--- src/rtl/audio_pkg.sv ---
// audio_pkg: shared types and constants for the music playback path.
//   note_t        4-bit note code from the sequencer (0x0..0xE = C4..D5, 0xF = rest)
//   NOTE_SILENCE  rest code
//   tone_state_t  playback FSM states
//   PITCH_HALF    square-wave half-periods in 50 MHz clock cycles, C4..D5 chromatic
//   pitch_half()  table lookup that yields 0 for the rest code
package audio_pkg;

  typedef logic [3:0] note_t;

  localparam note_t NOTE_SILENCE = 4'hF;

  typedef enum logic [1:0] {
    SILENT = 2'd0,
    TONE   = 2'd1,
    GAP    = 2'd2
  } tone_state_t;

  localparam logic [16:0] PITCH_HALF [0:14] = '{
    17'd95555, 17'd90194, 17'd85132, 17'd80352, 17'd75843,
    17'd71586, 17'd67569, 17'd63776, 17'd60197, 17'd56818,
    17'd53630, 17'd50620, 17'd47778, 17'd45096, 17'd42566
  };

  function automatic logic [16:0] pitch_half(input note_t n);
    if (n == NOTE_SILENCE) return 17'd0;
    return PITCH_HALF[n];
  endfunction

endpackage

--- src/rtl/note_tone_gen_if.sv ---
// note_tone_gen_if: sequencer <-> tone generator signals.
//   run         1 = beat counter advances, 0 = frozen and silenced
//   note        note code from the sequencer
//   noteEnable  1 = note is to be sounded
//   switchNote  one-cycle beat pulse back to the sequencer
//   tone_out    square wave
//   sample      signed amplitude sample
//   busy        high while a tone is sounding
// master = sequencer / audio consumer side, slave = tone generator.
interface note_tone_gen_if;
  import audio_pkg::*;

  logic               run;
  note_t              note;
  logic               noteEnable;
  logic               switchNote;
  logic               tone_out;
  logic signed [7:0]  sample;
  logic               busy;

  modport master (
    output run, note, noteEnable,
    input  switchNote, tone_out, sample, busy
  );

  modport slave (
    input  run, note, noteEnable,
    output switchNote, tone_out, sample, busy
  );
endinterface

--- src/rtl/note_tone_gen_beat_timer.sv ---
// beat_timer: 26-bit beat counter for the tone generator.
//   clk, reset   clock and synchronous active-high reset
//   run          1 = count advances, 0 = count holds
//   switch_note  high for the single cycle the count equals BEAT_DIV-1
//   gap_start    high for the single cycle the count equals BEAT_DIV-1-GAP_CYCLES
module beat_timer #(
  parameter int unsigned BEAT_DIV   = 12500000,
  parameter int unsigned GAP_CYCLES = 1250000
) (
  input  logic clk,
  input  logic reset,
  input  logic run,
  output logic switch_note,
  output logic gap_start
);

  localparam logic [25:0] LAST   = 26'(BEAT_DIV - 1);
  localparam logic [25:0] GAP_AT = 26'(BEAT_DIV - 1 - GAP_CYCLES);

  logic [25:0] count;

  always_ff @(posedge clk) begin
    if (reset) begin
      count <= '0;
    end else if (run) begin
      count <= (count == LAST) ? '0 : count + 26'd1;
    end
  end

  // Decoded from the registered count, so both strobes are clean one-cycle pulses.
  assign switch_note = run && (count == LAST);
  assign gap_start   = run && (count == GAP_AT);

endmodule

--- src/rtl/note_tone_gen.sv ---
// note_tone_gen: playback end of the in-game music path.
// Generates the beat pulse for the melody sequencer, latches the note it
// returns, and plays it as a square wave with a silent gap at the end of
// each beat.
//   clk    system clock (50 MHz)
//   reset  synchronous, active-high
//   bus    note_tone_gen_if.slave: run/note/noteEnable in,
//          switchNote/tone_out/sample/busy out
// Build option: TONE_ENVELOPE_EN adds a linear decay of the sample magnitude
// (one step every 2^16 >> DIV_SHIFT cycles in TONE, reloaded on each tone load).
module note_tone_gen
  import audio_pkg::*;
#(
  parameter int unsigned        BEAT_DIV   = 12500000,
  parameter int unsigned        GAP_CYCLES = 1250000,
  parameter int unsigned        DIV_SHIFT  = 0,
  parameter logic signed [7:0]  AMP        = 8'sd96
) (
  input  logic            clk,
  input  logic            reset,
  note_tone_gen_if.slave  bus
);

  logic               switch_note;
  logic               gap_start;
  logic               load_p1;
  tone_state_t        state;
  note_t              note_q;
  logic               en_q;
  logic [16:0]        phase_p1;
  logic               tone_p1;
  logic [16:0]        half;
  logic               tone_wrap;
  logic               sound_next;
  logic               note_live;
  logic signed [7:0]  mag;

  beat_timer #(
    .BEAT_DIV   (BEAT_DIV),
    .GAP_CYCLES (GAP_CYCLES)
  ) u_beat_timer (
    .clk         (clk),
    .reset       (reset),
    .run         (bus.run),
    .switch_note (switch_note),
    .gap_start   (gap_start)
  );

  assign bus.switchNote = switch_note;

  assign half       = pitch_half(note_q) >> DIV_SHIFT;
  // >= rather than == so a smaller half after a reload can never run away.
  assign tone_wrap  = (phase_p1 >= half - 17'd1);
  // The sequencer presents the new note in the load cycle itself, so the
  // state decision uses the incoming values, not the latched ones.
  assign sound_next = bus.noteEnable && (bus.note != NOTE_SILENCE);
  assign note_live  = en_q && (note_q != NOTE_SILENCE);

`ifdef TONE_ENVELOPE_EN
  localparam int unsigned ENV_PERIOD = ((32'd1 << 16) >> DIV_SHIFT) == 0 ? 1 : ((32'd1 << 16) >> DIV_SHIFT);
  localparam logic [16:0] ENV_LAST   = 17'(ENV_PERIOD - 1);

  logic [16:0] env_cnt;

  always_ff @(posedge clk) begin
    if (reset) begin
      mag     <= '0;
      env_cnt <= '0;
    end else if (bus.run && load_p1 && sound_next) begin
      mag     <= AMP;
      env_cnt <= '0;
    end else if (bus.run && state == TONE) begin
      if (env_cnt == ENV_LAST) begin
        env_cnt <= '0;
        if (mag != 8'sd0) mag <= mag - 8'sd1;
      end else begin
        env_cnt <= env_cnt + 17'd1;
      end
    end
  end
`else
  assign mag = AMP;
`endif

  always_ff @(posedge clk) begin
    if (reset) begin
      load_p1      <= 1'b0;
      state        <= SILENT;
      note_q       <= '0;
      en_q         <= 1'b0;
      phase_p1     <= '0;
      tone_p1      <= 1'b0;
      bus.tone_out <= 1'b0;
      bus.sample   <= '0;
      bus.busy     <= 1'b0;
    end else begin
      // stage p1: beat pulse delayed to the cycle the new note is valid
      load_p1 <= switch_note;

      // stage p2: output pins follow the current state one cycle later
      if (bus.run && state == TONE) begin
        bus.tone_out <= tone_p1;
        bus.sample   <= tone_p1 ? mag : -mag;
        bus.busy     <= 1'b1;
      end else begin
        bus.tone_out <= 1'b0;
        bus.sample   <= '0;
        bus.busy     <= 1'b0;
      end

      if (!bus.run) begin
        state    <= SILENT;
        phase_p1 <= '0;
        tone_p1  <= 1'b0;
      end else if (load_p1) begin
        // Every load restarts the phase, so repeated notes re-articulate.
        note_q   <= bus.note;
        en_q     <= bus.noteEnable;
        phase_p1 <= '0;
        tone_p1  <= 1'b1;
        state    <= sound_next ? TONE : SILENT;
      end else begin
        case (state)
          TONE: begin
            if (!note_live)     state <= SILENT;
            else if (gap_start) state <= GAP;
            if (tone_wrap) begin
              phase_p1 <= '0;
              tone_p1  <= ~tone_p1;
            end else begin
              phase_p1 <= phase_p1 + 17'd1;
            end
          end
          default: ;
        endcase
      end
    end
  end

endmodule

--- src/flat_wrapper.sv ---
// flat-port wrapper written by rule: the top's interface ports become plain ports
module note_tone_gen_flat import audio_pkg::*;
#(
  parameter int unsigned        BEAT_DIV   = 12500000,
  parameter int unsigned        GAP_CYCLES = 1250000,
  parameter int unsigned        DIV_SHIFT  = 0,
  parameter logic signed [7:0]  AMP        = 8'sd96
)
  (clk, reset, bus_run, bus_note, bus_noteEnable, bus_switchNote, bus_tone_out, bus_sample, bus_busy);
  note_tone_gen_if bus_i ();
  input  logic clk;
  input  logic reset;
  input wire logic [$bits(bus_i.run)-1:0] bus_run;
  input wire logic [$bits(bus_i.note)-1:0] bus_note;
  input wire logic [$bits(bus_i.noteEnable)-1:0] bus_noteEnable;
  output wire logic [$bits(bus_i.switchNote)-1:0] bus_switchNote;
  output wire logic [$bits(bus_i.tone_out)-1:0] bus_tone_out;
  output wire logic [$bits(bus_i.sample)-1:0] bus_sample;
  output wire logic [$bits(bus_i.busy)-1:0] bus_busy;
  assign bus_i.run = bus_run;
  assign bus_i.note = bus_note;
  assign bus_i.noteEnable = bus_noteEnable;
  assign bus_switchNote = bus_i.switchNote;
  assign bus_tone_out = bus_i.tone_out;
  assign bus_sample = bus_i.sample;
  assign bus_busy = bus_i.busy;
  note_tone_gen #(.BEAT_DIV(BEAT_DIV), .GAP_CYCLES(GAP_CYCLES), .DIV_SHIFT(DIV_SHIFT), .AMP(AMP)) u_core (.clk(clk), .reset(reset), .bus(bus_i));
endmodule
--- config.mk ---
export PLATFORM = ihp-sg13g2
export DESIGN_NAME = note_tone_gen_flat
export DESIGN_NICKNAME = d
export VERILOG_FILES = /design/src/rtl/audio_pkg.sv /design/src/rtl/note_tone_gen_if.sv /design/src/rtl/note_tone_gen_beat_timer.sv /design/src/rtl/note_tone_gen.sv /design/src/flat_wrapper.sv
export SDC_FILE = /design/constraint.sdc
export NUM_CORES = 1
export LEC_CHECK = 0
export BUFFER_PORTS_ARGS = -buffer_cell sg13g2_buf_2
export CAP_MARGIN = 20
export CORE_MARGIN = 20
export CORE_UTILIZATION = 57
export DETAILED_ROUTE_END_ITERATION = 6
export PLACE_DENSITY = 0.79
export SYNTH_ARGS = -nofsm -noshare
export SYNTH_HDL_FRONTEND = slang
export SYNTH_SLANG_ARGS = --single-unit
--- constraint.sdc ---
create_clock -name clk -period 1.6 [get_ports clk]
set_clock_uncertainty 0.1 [all_clocks]
set_input_delay 0.24 -clock clk [delete_from_list [all_inputs] [get_ports clk]]
set_output_delay 0.24 -clock clk [all_outputs]
set_load 0.1 [all_outputs]
==> results of run 1 <==
==> through the flow <==
stage	setup TNS, ps	util	setup WS (ps)	hold slack, ps	cell area (um^2)
global placement	-1800	0.667	-100	165	8890
finish	-2930	0.709	-222	82.5	9450
detailed placement	-2710	0.667	-152	173	8890
floorplan	-212	-	-49.5	151	8410
CTS	-2420	0.697	-248	66.9	9300
global route	-6600	0.709	-358	63.9	9450
==> Yosys cell counts, types with 6 or more instances <==
cell type	instances
buf_1	26
and3_1	6
o21ai_1	53
nor3_1	17
a21o_1	8
nor2_2	11
xnor2_1	24
a22oi_1	16
nor4_1	7
dfrbpq_1	56
nand2b_1	14
nand3_1	27
a21oi_1	40
a221oi_1	12
nand4_1	11
nor2b_1	19
nand2_1	39
buf_2	17
and2_1	16
inv_1	18
or2_1	12
buf_8	10
nor2_1	51
xor2_1	16
buf_4	6
==> how the worst max path moves through the flow <==
stage,startpoint,to,slack (ps)
floorplan,u_core.phase_p1[0],u_core.phase_p1[16],-50
global placement,u_core.note_q[0],u_core.phase_p1[16],-100
detailed placement,u_core.note_q[0],u_core.phase_p1[15],-150
CTS,u_core.u_beat_timer.count[19],bus_switchNote,-250
global route,u_core.u_beat_timer.count[19],bus_switchNote,-360
finish,u_core.u_beat_timer.count[19],bus_switchNote,-220
==> routing by layer <==
metal,global-route usage,up-vias,part of all wire
Metal5,0,-,0.0016
Metal4,0.00298,4,0.083
Metal3,0.134,250,0.41
Metal2,0.239,1965,0.50
Metal1,-,2270,-
==> cell families after synthesis <==
| family | Yosys count | synth area share |
|---|---|---|
| AOI/OAI and AO/OA | 131 | 0.167 |
| xor gates and xnor gates | 40 | 0.0733 |
| buffers and inverters | 83 | 0.116 |
| DFF | 56 | 0.346 |
| muxes | 2 | 0.00458 |
| other | 2 | 0.00183 |
| and+or+nand+nor | 252 | 0.291 |
==> what timing repair did <==
action	4_1_cts	5_1_grt
gates cloned	0	0
resized for setup	33	20
hold buffers	0	0
setup buffers	13	8
pin swaps	34	22
setup endpoints to repair	31	37
==> sequential cells by signal (all words and copies together), names as in the netlist <==
register                   count
u_core.bus.busy                1
u_core.bus.sample              3
u_core.en_q                    1
u_core.load_p1                 1
u_core.note_q                  4
u_core.phase_p1               17
u_core.state                   2
u_core.tone_p1                 1
u_core.u_beat_timer.count     26
==> final cells by class <==
cell class                 count  area share
timing repair buffer         169       0.167
inverter                      21      0.0127
clock buffer                  16      0.0192
sequential                    56       0.292
multi-input combinational    425       0.463
tie                           61      0.0468
==> report_power, final <==
part,internal (mW),switching (mW),total [mW]
clock network,0.257,0.317,0.574
registers,1.89,0.00399,1.89
logic,0.0149,0.0659,0.0809
total,2.16,0.387,2.55
==> impl_results.md, run 1 <==
* Die ar. at 0.0249 mm^2
* Hold Path Cell Cnt at 2
* GRT Util Overall at 0.0910
* Clock-pin slew on the worst setup and hold paths at approximately 60 ps
* WL/cell at 21.7 um
* Reg2reg setup slack at -160 ps
* WL Metal3 at ~6700 um
* Area leader, netlist: dfrbpq_1
* Fmax at roughly 0.55 GHz
* Sequential share of the synthesized area at 0.346
* Crit end category: output pin
* Global-route wire length before repair at around 26000 um
* Register Area at 0.00276 mm^2
* Area of the multi-input gates at around 0.0044 mm^2
* Run status: complete, but fails checks
* Metal2 wire length at slightly above 8000 um
* Crit share post-route at 1.14
* Mapped Area at between 0.007 and 0.008 mm^2
* GPL Wtd Cong at 0.483
* Core Area at between 0.01 and 0.015 mm^2
* Initial Util at 0.594
* Filler cell count at 670
* Top FF cell, synth: dfrbpq_1
* WP buf/inv at 1
* CP Data Arrival Time at roughly 1500 ps
* Slew HR at 0.913
* Synthesis Warnings at 1
* Port-buffer cells at 13
* Syn Area/Cell at approximately 14 um^2
* Slowest stage delay, CP at about 200 ps
* Tightest Hold Check Type: input port to register
* Final hold vios at 0
* Period minus WS final at 1820 ps
* DRT Pass-1 Iters at 5
* Max-cap violations at 0
* Worst r2r dst: u_core.phase_p1[12]
* Synth Instances at 566
* Critical R2R Launch: u_core.note_q[3]
* DP HPWL at approximately 12000 um
* Start point of the worst hold path: reset
* Area grow syn2layout at 19.3%
* CP max-delay cell: nand4_1
* Clk buf depth at 2
* CTS buffer count at 9
* Final wirelength at between 15000 and 20000 um
* Synth area leaders: dfrbpq_1 (35%), o21ai_1 (6.1%), nor2_1 (4.7%)
* Crit path depth at 7
* Worst-Skew Late Latency at roughly 230 ps
* Violated checks: setup timing
* Initial antenna violation count at 0
* Via count at roughly 4.5k
* Cell Count Post-Placement at 716
* Worst setup margin at -222 ps
* Via density at around 6.0
* Vias in the first global route at roughly 4.3k
* Most used cell, CP: nand4_1
* CP Data Required Time at roughly 1300 ps
* TritonCTS clock tree: built
* Slew @ Worst Pin at 217 ps
* Unique cell type count in the Yosys netlist at 39
* RSZ-0062 raised after global routing: yes
* Non-Filler Instances at 748
* Setup CP Type: register to output pin
* Total grt overflow at 0
* Commonest cells after routing, fill and taps aside: buf_1 (122), tiehi (56), o21ai_1 (53), dfrbpq_1 (48), nand2_1 (39)
* Clk sinks at 56
* Nets at 751
* Die Wd at ~160 um
* Total power at between 2 and 3 mW
* Synth top area share at 0.346
* Final setup fails at 31
* Lkg Pwr at 288 nW
* Reg2reg path depth at 13
* Most common cell after layout, fill and taps aside: buf_1
* N_taps at 0
* Max-fanout violation count at 0
* Residual DRC count at 0
* Yosys reg bits at between 50 and 60
* Height of the chip at roughly 160 um
* PD cells at 270 mW/mm^2
* Fraction of layout instances using a drive strength above 1 at 0.166
* Root buf cell: buf_4
* IO Count at 19
* # diodes at 0
* DRT antenna net count at 0
* Max H-tree Level at 3
* Critical path launch point type: register
* Delay-heaviest family, CP: simple AND/OR/NAND/NOR gates
* Max-slew violations at 0
* CP max FO at 3
* DRT iter0 DRCs at 250
* FP Rows at 30
* Largest net degree at the start of global routing at 9
* Maximum vdd drop at around 2900 uV
* Min-Delay Endpoint: u_core.u_beat_timer.count[1]
* Worst-path cell chain: nand4_1 > nor3_2 > nand4_1 > nor4_1 > and3_1 > and2_2 > buf_16
* Metal4 WL at 1350 um
No activity file was read; power rests on OpenSTA's default activity.
==> run 2, diff against run 1 <==
- ABC_AREA: not set -> 1
- CORE_UTILIZATION: 57 -> 55
- PLACE_DENSITY: 0.79 -> 0.78
- clock period: 1.6 -> 1.57 ns (I/O delays scaled with it)
==> run 2 against run 1 <==
  * The flow still finishes with violations (setup timing)
  * Core utilization rose by 7.2 points
  * Global-route usage fell by 1.1 points
  * Cell count fell by 14%
  * Combinational power is 21% higher
  * Via count shrank 23%
  * Worst hold slack improved by 39 ps
  * Highest routed layer is now Metal4
==> impl_results.md, run 2 <==
* Worst-Skew Late Latency at about 240 ps
* CTS buffer count at 9
* CP Data Arrival Time at between 1500 and 2000 ps
* Height of the chip at between 100 and 150 um
* Max-cap violations at 0
* IO Count at 19
* Period minus WS final at roughly 1800 ps
* Lkg Pwr at around 180 nW
* Cell Count Post-Placement at approximately 600
* Most common cell in the netlist: nand2_1
* Clk sinks at 56
* FP Rows at 26
* Worst setup margin at -263 ps
* RSZ-0062 raised after global routing: yes
* Root buf cell: buf_4
* Setup CP Type: register to register
* Most common cell after layout, fill and taps aside: buf_1
* Total grt overflow at 0
* Final setup fails at 27
* Register Area at between 0.002 and 0.003 mm^2
* Run status: complete, but fails checks
* WHS at approximately 120 ps
* Fmax at around 0.55 GHz
* Vias in the first global route at 3356
* Top FF cell, synth: dfrbpq_1
* Worst-path cell chain: inv_4 > nand2_2 > inv_4 > nand3_1 > nor2_2 > nand3_1 > nand2b_2 > nand2b_2 > nor2_2 > nand3_1 > nor2_2 > nand2_2 > nor2_2 > nand3_1 > buf_4 > nor2_2 > nor2_1 > nor3_1
* Synth area leaders: dfrbpq_1 (46%), nand2_1 (9.3%), nor2_1 (8.0%)
* Most flop-heavy register: u_core.u_beat_timer.count
* Reg2reg setup slack at -260 ps
* DRT Pass-1 Iters at 5
* Total power at ~2.6 mW
* Critical path launch point type: register
* Filler cell count at around 480
* DRT iter0 DRCs at 210
* Critical R2R Launch: u_core.state[1]
* N_taps at 0
* Nets at 650
* Die Wd at approximately 140 um
* Min-Delay Endpoint: u_core.en_q
* Final wirelength at between 10000 and 15000 um
* Max FFs per register at 26
* Crit share post-route at 1.17
* Mapped Area at between 0.005 and 0.006 mm^2
* Port-buffer cells at 13
* Top post-synthesis cells by count: nand2_1 (77), nor2_1 (66), dfrbpq_1 (56)
* Initial antenna violation count at 0
* Slowest stage delay, CP at 200 ps
* Final hold vios at 0
* Max H-tree Level at 3
* Clock-pin slew on the worst setup and hold paths at about 50 ps
* TritonCTS clock tree: built
* Yosys reg bits at 56
* Global-route wire length before repair at approximately 20000 um
* DRT antenna net count at 0
* Fraction of layout instances using a drive strength above 1 at 0.213
* Clk buf depth at 2
* Reg2reg path depth at 18
* Clk pwr share at 0.220
* Switch share at 0.149
* Switching power at around 390 uW
* Sequential share of the synthesized area at 0.458
* WL/cell at 19.1 um
* CP max FO at 4
* Maximum vdd drop at between 3000 and 4000 uV
* Commonest cells after routing, fill and taps aside: buf_1 (103), nand2_1 (60), tiehi (56), nor2_1 (49), dfrbpq_1 (46)
* Hold Path Cell Cnt at 3
* GRT Util Overall at 0.0804
* Violated checks: setup timing
* Max-slew violations at 0
* Crit end category: register
* Post-CTS Hold Buffers at 0
* Slew HR at 0.913
* Seq pwr share at 0.743
* Syn Area/Cell at roughly 13 um^2
* Area of the multi-input gates at between 0.003 and 0.004 mm^2
* Largest net degree at the start of global routing at 9
* CP Data Required Time at ~1600 ps
* Unique cell type count in the Yosys netlist at 30
* Slew @ Worst Pin at 219 ps
* Post-route cell area at approximately 0.0080 mm^2
* Synthesis Warnings at 1
* Synth Instances at roughly 450
* Most used cell, CP: nor2_2
* CP max-delay cell: dfrbpq_2
* GPL Wtd Cong at 0.491
* Combinational Power Share at 0.038
* Top flop regs: u_core.u_beat_timer.count (26), u_core.phase_p1 (17), u_core.note_q (4)
* Area leader, netlist: dfrbpq_1
* Initial Util at 0.585
* Core Area at ~0.010 mm^2
* Tightest Hold Check Type: input port to register
* Post-layout util at 0.781
* Synth top area share at 0.458
* Worst r2r dst: u_core.phase_p1[16]
* Max-fanout violation count at 0
* Start point of the worst hold path: bus_noteEnable
* DP HPWL at 9210 um
* Via count at 3458
* Via density at about 5.3
* Area grow syn2layout at 33.6%
* Die ar. at ~0.021 mm^2
* Residual DRC count at 0
* PD cells at 325 mW/mm^2
* Non-Filler Instances at 647
* P_int at around 2.2 mW
* Placement Cell Area at 0.00723 mm^2
* # diodes at 0
run 2: changes by cell type after synthesis, moves of 14 or more:
| cell | change |
|---|---|
| nor2_1 | +15 |
| inv_1 | +32 |
| buf_2 | -16 |
| nor3_1 | +16 |
| nand2_1 | +38 |
| o21ai_1 | -34 |
| xnor2_1 | -14 |
run 2: how the worst max path moves through the flow:
stage | startpoint | end | slack [ps]
after detailed placement | u_core.note_q[2] | u_core.tone_p1 | -320
final | u_core.state[1] | u_core.phase_p1[16] | -260
after global routing | u_core.state[1] | u_core.phase_p1[16] | -450
after floorplan | u_core.state[1] | u_core.phase_p1[15] | -370
after CTS | u_core.state[1] | u_core.phase_p1[16] | -260
after global placement | u_core.state[1] | u_core.phase_p1[15] | -190
run 2: area by class of cell:
| cell class | count | area share |
|---|---|---|
| Clock buffer | 16 | 0.0227 |
| Inverter | 53 | 0.0402 |
| Timing Repair Buffer | 140 | 0.153 |
| Multi-Input combinational cell | 321 | 0.383 |
| Tie cell | 61 | 0.0554 |
| Sequential cell | 56 | 0.345 |
run 2: logic make-up (layout without fill, tap and decap cells):
logic type | after synthesis | after routing | share of synthesized area
flip-flops | 56 | 56 | 0.458
XOR/XNOR | 14 | 14 | 0.0340
AO/OA/AOI/OAI | 55 | 55 | 0.0867
buffers and inverters | 68 | 209 | 0.0715
AND/OR/NAND/NOR | 252 | 252 | 0.347
other | 2 | 61 | 0.00243
run 2: repair_timing:
| action | in CTS | in global routing |
|---|---|---|
| pin swaps | 25 | 22 |
| setup buffers | 38 | 15 |
| endpoints found under the setup margin | 26 | 34 |
| hold endpoints to repair | 0 | 0 |
| gates resized for setup | 46 | 31 |
run 2: power by group through the flow:
stage / logic (mW) / clock network (mW) / registers, mW
4_1_cts: 0.0916 / 0.582 / 1.93
2_1_floorplan: 0.0650 / 0 / 1.96
3_3_place_gp: 0.0847 / 0 / 1.96
5_1_grt: 0.108 / 0.637 / 1.92
6_report: 0.0981 / 0.570 / 1.93
3_5_place_dp: 0.0853 / 0 / 1.96
run 2: layer usage:
| layer | up-vias | share of wire | wire length [um] | GRT usage |
|---|---|---|---|---|
| Metal3 | 111 | 0.41 | 5040 | 0.118 |
| Metal2 | 1527 | 0.54 | 6680 | 0.212 |
| Metal5 | - | 0 | 0 | 0 |
| Metal1 | 1820 | - | - | - |
| Metal4 | 0 | 0.052 | 643 | 0.00460 |
run 2: critical path: cells and delay by family (launching register included):
family | cells | cell delay, ps
AND/OR/NAND/NOR | 15 | 1230
buffers and inverters | 3 | 160
flip-flops | 1 | 200
run 2: metrics by stage:
step	TNS, ps	worst slack (ps)
2_1_floorplan	-2120	-373
3_3_place_gp	-2860	-191
3_5_place_dp	-5190	-325
4_1_cts	-3320	-260
5_1_grt	-8770	-454
6_report	-4910	-263
